`config.mk`:
```
export PLATFORM = asap7
export DESIGN_NAME = prefix_network_pipe_65b
export DESIGN_NICKNAME = d
export VERILOG_FILES = /design/src/rtl/dromos_adder_pkg.sv /design/src/rtl/prefix_network_pipe_65b_cell.sv /design/src/rtl/prefix_network_pipe_65b.sv
export SDC_FILE = /design/constraint.sdc
export NUM_CORES = 1
export LEC_CHECK = 0
export ABC_AREA = 1
export BUFFER_PORTS_ARGS = -buffer_cell BUFx2_ASAP7_75t_R
export CORE_MARGIN = 0.5
export CORE_UTILIZATION = 40
export CORNER = TC
export DETAILED_ROUTE_END_ITERATION = 12
export HOLD_SLACK_MARGIN = 5.0
export PLACE_DENSITY = 0.7
export SLEW_MARGIN = 20
export SYNTH_ARGS = -nofsm -noshare
export SYNTH_HDL_FRONTEND = slang
export SYNTH_HIERARCHICAL = 1
export SYNTH_MINIMUM_KEEP_SIZE = 0
export SYNTH_SLANG_ARGS = --single-unit
```
`constraint.sdc`:
```
# times in ps, capacitances in fF
create_clock -name clk_i -period 640 [get_ports clk_i]
set_input_delay 128 -clock clk_i [delete_from_list [all_inputs] [get_ports clk_i]]
set_output_delay 128 -clock clk_i [all_outputs]
set_load 1 [all_outputs]
```
`src/rtl/dromos_adder_pkg.sv`:
```
// Shared constants for the 65-bit prefix adder datapath.
// Stage count helper used by the pipelined prefix network.
package dromos_adder_pkg;

  localparam int WIDTH         = 65;
  localparam int PREFIX_LEVELS = 7;

  function automatic int num_stages(input int lps);
    return (PREFIX_LEVELS + lps - 1) / lps;
  endfunction

endpackage

```
`src/rtl/prefix_network_pipe_65b_cell.sv`:
```
// Kogge-Stone dot operator: combines a high group with
// the adjacent low group into one (generate, propagate) pair.
module prefix_cell (
  input  logic g_hi,
  input  logic p_hi,
  input  logic g_lo,
  input  logic p_lo,
  output logic g,
  output logic p
);

  assign g = g_hi | (p_hi & g_lo);
  assign p = p_hi & p_lo;

endmodule

```
`src/rtl/prefix_network_pipe_65b.sv`:
```
// Pipelined 65-bit Kogge-Stone carry network with
// valid/ready flow control and bubble-collapsing stages.
module prefix_network_pipe_65b
  import dromos_adder_pkg::*;
#(
  parameter int LEVELS_PER_STAGE = 2
) (
  input  logic        clk_i,
  input  logic        rst_ni,
  input  logic        valid_i,
  output logic        ready_o,
  input  logic [64:0] prop_i,
  input  logic [64:0] gen_i,
  output logic        valid_o,
  input  logic        ready_i,
  output logic [64:0] carry_o,
  output logic [64:0] prop_o
);

  localparam int W  = WIDTH;
  localparam int NL = PREFIX_LEVELS;
  localparam int LS = LEVELS_PER_STAGE;
  localparam int NS = num_stages(LS);

  logic [W-1:0] lvl_g_in  [NL];
  logic [W-1:0] lvl_p_in  [NL];
  logic [W-1:0] lvl_g_out [NL];
  logic [W-1:0] lvl_p_out [NL];

  logic [NS-1:0] v_q;
  logic [NS-1:0] v_d;
  logic [NS-1:0] load_en;
  logic [W-1:0]  g_q  [NS];
  logic [W-1:0]  p_q  [NS];
  logic [W-1:0]  po_q [NS];
  logic [W-1:0]  g_d  [NS];
  logic [W-1:0]  p_d  [NS];
  logic [W-1:0]  po_d [NS];

  // A level reads the inputs, its stage register, or
  // the level just below it inside the same stage.
  for (genvar k = 0; k < NL; k++) begin : g_lvl
    localparam int D = 1 << k;
    if (k == 0) begin : g_src_in
      assign lvl_g_in[k] = gen_i;
      assign lvl_p_in[k] = prop_i;
    end else if ((k % LS) == 0) begin : g_src_reg
      assign lvl_g_in[k] = g_q[k/LS-1];
      assign lvl_p_in[k] = p_q[k/LS-1];
    end else begin : g_src_lvl
      assign lvl_g_in[k] = lvl_g_out[k-1];
      assign lvl_p_in[k] = lvl_p_out[k-1];
    end
    for (genvar i = 0; i < W; i++) begin : g_bit
      if (i >= D) begin : g_dot
        prefix_cell u_cell (
          .g_hi (lvl_g_in[k][i]),
          .p_hi (lvl_p_in[k][i]),
          .g_lo (lvl_g_in[k][i-D]),
          .p_lo (lvl_p_in[k][i-D]),
          .g    (lvl_g_out[k][i]),
          .p    (lvl_p_out[k][i])
        );
      end else begin : g_pass
        assign lvl_g_out[k][i] = lvl_g_in[k][i];
        assign lvl_p_out[k][i] = lvl_p_in[k][i];
      end
    end
  end

  // Each stage captures the output of its last level.
  for (genvar s = 0; s < NS; s++) begin : g_stg
    localparam int END = ((s + 1) * LS < NL) ? (s + 1) * LS : NL;
    assign g_d[s] = lvl_g_out[END-1];
    assign p_d[s] = lvl_p_out[END-1];
  end

  // Valid and original-propagate shift in from upstream.
  always_comb begin
    v_d[0]  = valid_i;
    po_d[0] = prop_i;
    for (int s = 1; s < NS; s++) begin
      v_d[s]  = v_q[s-1];
      po_d[s] = po_q[s-1];
    end
  end

  // A stage loads if it or any stage downstream of it
  // has a hole, or the output is being consumed.
  always_comb begin
    load_en = '0;
    for (int s = 0; s < NS; s++) begin
      load_en[s] = ready_i | (|((~v_q) >> s));
    end
  end

  // Stage registers; data only moves with a valid token.
  always_ff @(posedge clk_i or negedge rst_ni) begin
    if (!rst_ni) begin
      v_q <= '0;
      for (int s = 0; s < NS; s++) begin
        g_q[s]  <= '0;
        p_q[s]  <= '0;
        po_q[s] <= '0;
      end
    end else begin
      for (int s = 0; s < NS; s++) begin
        if (load_en[s]) begin
          v_q[s] <= v_d[s];
          if (v_d[s]) begin
            g_q[s]  <= g_d[s];
            p_q[s]  <= p_d[s];
            po_q[s] <= po_d[s];
          end
        end
      end
    end
  end

  assign ready_o = load_en[0];
  assign valid_o = v_q[NS-1];
  assign carry_o = g_q[NS-1];
  assign prop_o  = po_q[NS-1];

  // Group propagate past the final level has no consumer.
  logic unused_p;
  assign unused_p = ^{lvl_p_out[NL-1], p_q[NS-1]};

endmodule

```
==> results of run 1 <==
-- how the worst min path moves through the flow --
stage                                     to  slack, ps  cells past startpoint
floorplan               g_q[129]$_DFFE_PN0P_         55                      1
global placement    lvl_p_in[64]$_DFFE_PN0P_         57                      1
detailed placement      g_q[129]$_DFFE_PN0P_         57                      1
CTS                   prop_o[57]$_DFFE_PN0P_         28                      1
global route          prop_o[59]$_DFFE_PN0P_         27                      1
finish                prop_o[59]$_DFFE_PN0P_         36                      1
-- power groups by stage --
stage | registers, W | logic (W) | clock network (W)
4_1_cts | 0.00144 | 0.00111 | 0.000907
2_1_floorplan | 0.00144 | 0.000904 | 0
3_3_place_gp | 0.00146 | 0.00110 | 0
6_report | 0.00144 | 0.00111 | 0.000898
5_1_grt | 0.00146 | 0.00118 | 0.000940
3_5_place_dp | 0.00147 | 0.00111 | 0
-- layout make-up --
| cell class | instances | area (um^2) |
|---|---|---|
| clock buffer | 57 | 14.4 |
| clock inverter | 9 | 1.09 |
| fill | 6448 | 687 |
| inverter | 838 | 41.4 |
| multi-input combinational | 2239 | 210 |
| sequential | 635 | 241 |
| tap | 328 | 9.56 |
| tie | 635 | 27.8 |
| timing repair buffer | 325 | 27.5 |
-- registers in the layout, summed over array words and instances, names as in the netlist --
signal	count
v_q	4
lvl_p_in	114
prop_o	65
carry_o	65
g_q	111
g_d	84
po_d	192
-- through the flow --
| stage | power [W] | instance area, um^2 | instances |
|---|---|---|---|
| global route | 0.00358 | 572 | 5066 |
| CTS | 0.00347 | 570 | 5062 |
| global placement | 0.00256 | 555 | 4994 |
| detailed placement | 0.00258 | 555 | 4996 |
| floorplan | 0.00235 | 537 | 4552 |
| finish | 0.00345 | 572 | 5066 |
-- per-layer routing --
| metal | part of all wire, % | vias up | global-route usage [%] | wire (um) |
|---|---|---|---|---|
| M1 | - | 12300 | - | - |
| M2 | 39 | 17800 | 23.7 | 4130 |
| M3 | 49 | 1652 | 18.9 | 5160 |
| M4 | 9.5 | 200 | 2.18 | 999 |
| M5 | 2.0 | 0 | 1.32 | 211 |
| M6 | 0 | 0 | 0 | 0 |
| M7 | 0 | - | 0 | 0 |
==> flow_summary.json, run 1 <==
{
  "grt_pass1_vias": 28800,
  "cts_tree": "done",
  "tns_ps": 0,
  "fp.dieArea_mm2": 0.00134,
  "path_clk_slew_ps": 16,
  "areaGrowthSynthToFinish_pct": 12.4,
  "layout_commonest_cell": "NAND2x1",
  "fin_ws_ps": 244,
  "relSlewSlack_pct": -11.0,
  "crit_fanout": 71,
  "cts_hold_buf": 0,
  "reg2reg_from": "v_q[3]$_DFFE_PN0P_",
  "clock_latency_ps": 100,
  "synth_warnings": 360,
  "drc": 0,
  "die_h_um": 36.7,
  "rows": 131,
  "overflow": 0,
  "worst_slew_pin_slew_ps": 355,
  "postCtsSetupRepairBufs": 0,
  "reg2regPathDepth": 6,
  "viasPerCell": 6.31,
  "die_w_um": 36.7,
  "p_leak_nw": 356,
  "grt_pass1_wl_um": 16100,
  "finClkSkew_ps": 10.5,
  "drv_cap": 0,
  "slowest_delay_ps": 79,
  "hold_path.class": "primary input to async pin",
  "dp_hpwl_um": 8160,
  "pwr-share-clk_pct": 26.0,
  "fmax_ghz": 2.52,
  "design.core.area_mm2": 0.00126,
  "drive_above_1_share_pct": 20.8,
  "place_ws_ps": 221,
  "finalCritPeriodShare_pct": 61.9,
  "comb_power_share_pct": 32.2,
  "port-buffer-count": 265,
  "cp_num_buf_inv": 2,
  "cp.arrival_ps": 480,
  "gp_congestion": 0.564,
  "crit_path_start_kind": "register",
  "ctsLongestPathBuffers": 3,
  "critical_path_cell_count": 6,
  "critical_path.top_delay_family": "simple AND/OR/NAND/NOR gates",
  "power_switching_share_pct": 37.0,
  "finalHoldViolations": 0,
  "crit_start": "v_q[3]$_DFFE_PN0P_",
  "detail-route-antenna-nets": 0,
  "r2r_setup_slack_ps": 244,
  "seqPwrFrac_pct": 41.8,
  "ir_drop_mv": 2.50,
  "fin_nets": 4845,
  "drt_iter0_markers": 732,
  "hold_ws_ps": 36.1,
  "crit_path_end_kind": "register",
  "critPathSlowestCell": "DFFASRHQNx1",
  "cts.sinks": 635,
  "cts_resized": 0,
  "r2r_end": "g_d[11]$_DFFE_PN0P_",
  "crit_required_ps": 724,
  "violations": "slew limit",
  "utilization_pct": 45.5,
  "vias": 32000,
  "synthCells": 3918,
  "syn_area_per_cell_um2": 0.130,
  "syn_area_um2": 509,
  "cts_max_level": 2,
  "worstSetupPathType": "register to register",
  "final_cell_mix": "1246 x NAND2x1, 635 x DFFASRHQNx1, 635 x TIEHIx1",
  "pwr_density_cell_mw_per_mm2": 6040,
  "slew_viol_final": 49,
  "drt-wirelength-per-cell_um": 2.07,
  "cts-root-buf": "BUFx8",
  "switchingPower_w": 0.00128,
  "grtUsageTotal_pct": 9.40,
  "io_pins": 266,
  "crit_chain": "NOR3x2 > NOR2x1 > BUFx10 > BUFx24 > NAND2x1 > OAI21x1",
  "grt_max_degree": 125,
  "outcome": "finished with violations",
  "routed_wirelength_um": 10500,
  "dr.pass1.iters": 4,
  "initial_core_util_pct": 40.4,
  "cts-buffers-inserted": 37,
  "rsz0062_at_grt": "no",
  "setup_viol": 0,
  "num_antenna_cells": 0,
  "endpoint": "g_d[11]$_DFFE_PN0P_",
  "period_needed_ps": 396,
  "internal-power_w": 0.00217
}
Note: power is estimated with default switching activity, not from simulation.
==> run 2, diff against run 1 <==
--- a/config.mk
+++ b/config.mk
@@ -12,7 +12,7 @@
 export CORNER = TC
 export DETAILED_ROUTE_END_ITERATION = 12
 export HOLD_SLACK_MARGIN = 5.0
-export PLACE_DENSITY = 0.7
+export PLACE_DENSITY = 0.72
 export SLEW_MARGIN = 20
 export SYNTH_ARGS = -nofsm -noshare
 export SYNTH_HDL_FRONTEND = slang
==> constraint.sdc (replaced) <==
# times in ps, capacitances in fF
create_clock -name clk_i -period 330 [get_ports clk_i]
set_input_delay 66 -clock clk_i [delete_from_list [all_inputs] [get_ports clk_i]]
set_output_delay 66 -clock clk_i [all_outputs]
set_load 1 [all_outputs]
==> run 2 against run 1 <==
The run now ends clean. Via count is 1.9% higher. Count of clock-buffer cells in the layout shrank 5. Register-to-register slack got worse by 230 ps. Critical path depth up 1. Die area unchanged. Total power is 96% higher.
==> flow_summary.json, run 2 (same netlist as run 1, synthesis figures left out) <==
{
  "areaGrowthSynthToFinish_pct": 14.9,
  "utilization_pct": 46.5,
  "tns_ps": 0,
  "ir_drop_mv": 4.62,
  "p_leak_nw": 369,
  "fmax_ghz": 3.16,
  "hold_path.class": "primary input to register",
  "routed_wirelength_um": 10700,
  "setup_viol": 0,
  "finalCritPeriodShare_pct": 95.7,
  "die_w_um": 36.7,
  "cp.arrival_ps": 392,
  "finalPower_w": 0.00677,
  "initial_core_util_pct": 40.4,
  "worst_slew_pin_slew_ps": 186,
  "finalHoldViolations": 0,
  "overflow": 0,
  "drt-wirelength-per-cell_um": 2.05,
  "cts.sinks": 635,
  "drv_cap": 0,
  "ctsLongestPathBuffers": 3,
  "viasPerCell": 6.24,
  "period_needed_ps": 316,
  "io_pins": 266,
  "pwr_density_cell_mw_per_mm2": 11600,
  "fin_nets": 4991,
  "drive_above_1_share_pct": 23.2,
  "slew_viol_final": 0,
  "grt_pass1_vias": 29900,
  "drt_iter0_markers": 591,
  "crit_fanout": 84,
  "hold_ws_ps": 13.0,
  "grt_max_degree": 85,
  "worstSetupPathType": "register to register",
  "clock_latency_ps": 101,
  "cts-buffers-inserted": 38,
  "final_cell_mix": "1246 x NAND2x1, 635 x DFFASRHQNx1, 635 x TIEHIx1",
  "drc": 0,
  "cts-root-buf": "BUFx8",
  "num_antenna_cells": 0,
  "relSlewSlack_pct": 41.8,
  "path_clk_slew_ps": 16,
  "port-buffer-count": 265,
  "dp_hpwl_um": 8300,
  "detail-route-antenna-nets": 0,
  "m3_length_um": 5360,
  "outcome": "complete, no violations",
  "crit_path_start_kind": "register",
  "vias": 32600,
  "layout_commonest_cell": "NAND2x1",
  "gp_congestion": 0.562,
  "crit_required_ps": 406,
  "design.core.area_mm2": 0.00126,
  "cts_max_level": 2,
  "n_fill_cell": 6413,
  "dr.pass1.iters": 3,
  "fp.dieArea_mm2": 0.00134,
  "finClkSkew_ps": 10.3,
  "grtUsageTotal_pct": 9.64,
  "r2r_setup_slack_ps": 14,
  "rows": 131,
  "rsz0062_at_grt": "no",
  "cts_tree": "done",
  "crit_path_end_kind": "register",
  "wl_m4_um": 1050,
  "die_h_um": 36.7,
  "largest_reg_flops": 192,
  "grt_pass1_wl_um": 16500,
  "cts_resized": 0,
  "m2Wirelength_um": 4060
}
[run 2: cell types whose count changed in the layout (fill, tap and decap cells not counted), moves of 2 or more]
cell / change
BUFx2: +105
BUFx6f: +27
BUFx3: +16
BUFx10: -4
BUFx24: -2
BUFx8: -2
CKINVDCx11: +2
INVx3: +2
INVx4: +2
[run 2: cell type report]
type / instances / area, um^2 / share of cell area, %
sequential: 635 / 241 / 41.2
multi-input combinational: 2239 / 210 / 35.8
inverter: 838 / 41.4 / 7.08
timing repair buffer: 470 / 39.0 / 6.68
tie: 635 / 27.8 / 4.75
clock buffer: 52 / 13.8 / 2.36
tap: 328 / 9.56 / 1.64
clock inverter: 18 / 2.89 / 0.494
[run 2: per-stage QoR]
step	cell area, um^2	cells	setup slack [ps]
floorplan	537	4552	72.4
global placement	560	5034	40.8
detailed placement	560	5034	38.9
CTS	585	5213	5.35
global route	585	5215	0.990
finish	585	5215	14.0
[run 2: worst paths after layout]
check / start / to / cells past startpoint
min reg2reg: lvl_p_in[64]$_DFFE_PN0P_ / lvl_p_in[64]$_DFFE_PN0P_ / 1
max: v_q[3]$_DFFE_PN0P_ / lvl_p_in[151]$_DFFE_PN0P_ / 7
min in group asynchronous: rst_ni / po_d[43]$_DFFE_PN0P_ / 3
min: prop_i[10] / po_d[140]$_DFFE_PN0P_ / 4
max in group asynchronous: rst_ni / carry_o[46]$_DFFE_PN0P_ / 4
max reg2reg: v_q[3]$_DFFE_PN0P_ / lvl_p_in[151]$_DFFE_PN0P_ / 7
[run 2: power by group]
group | leakage [nW] | total, W | switching [W] | internal [W]
Combinational | 241 | 0.00220 | 0.00141 | 0.000794
Clock | 23.8 | 0.00177 | 0.000864 | 0.000908
Sequential | 104 | 0.00279 | 0.000260 | 0.00253
Total | 369 | 0.00677 | 0.00253 | 0.00423
[run 2: timing repair]
action / in CTS / in global routing
endpoints found under the hold margin: 93 / 2
setup buffers: 3 / 0
hold buffers: 106 / 2
endpoints found under the setup margin: 1 / 0
[run 2: metal layers]
layer  track usage, %  share of wire [%]
M7                  0                  0
M4               1.97                9.9
M6                  0                  0
M3               19.8                 50
M5               1.48                2.0
M2               24.0                 38
[run 2: critical path, cell delays in order, from the launching register on]
cell and delay (ps):
DFFASRHQNx1 73, BUFx3 29, NOR2x1 13, NAND2x1 18, OAI21x1 28, BUFx24 39, NAND2x1 24, NAND2x1 17
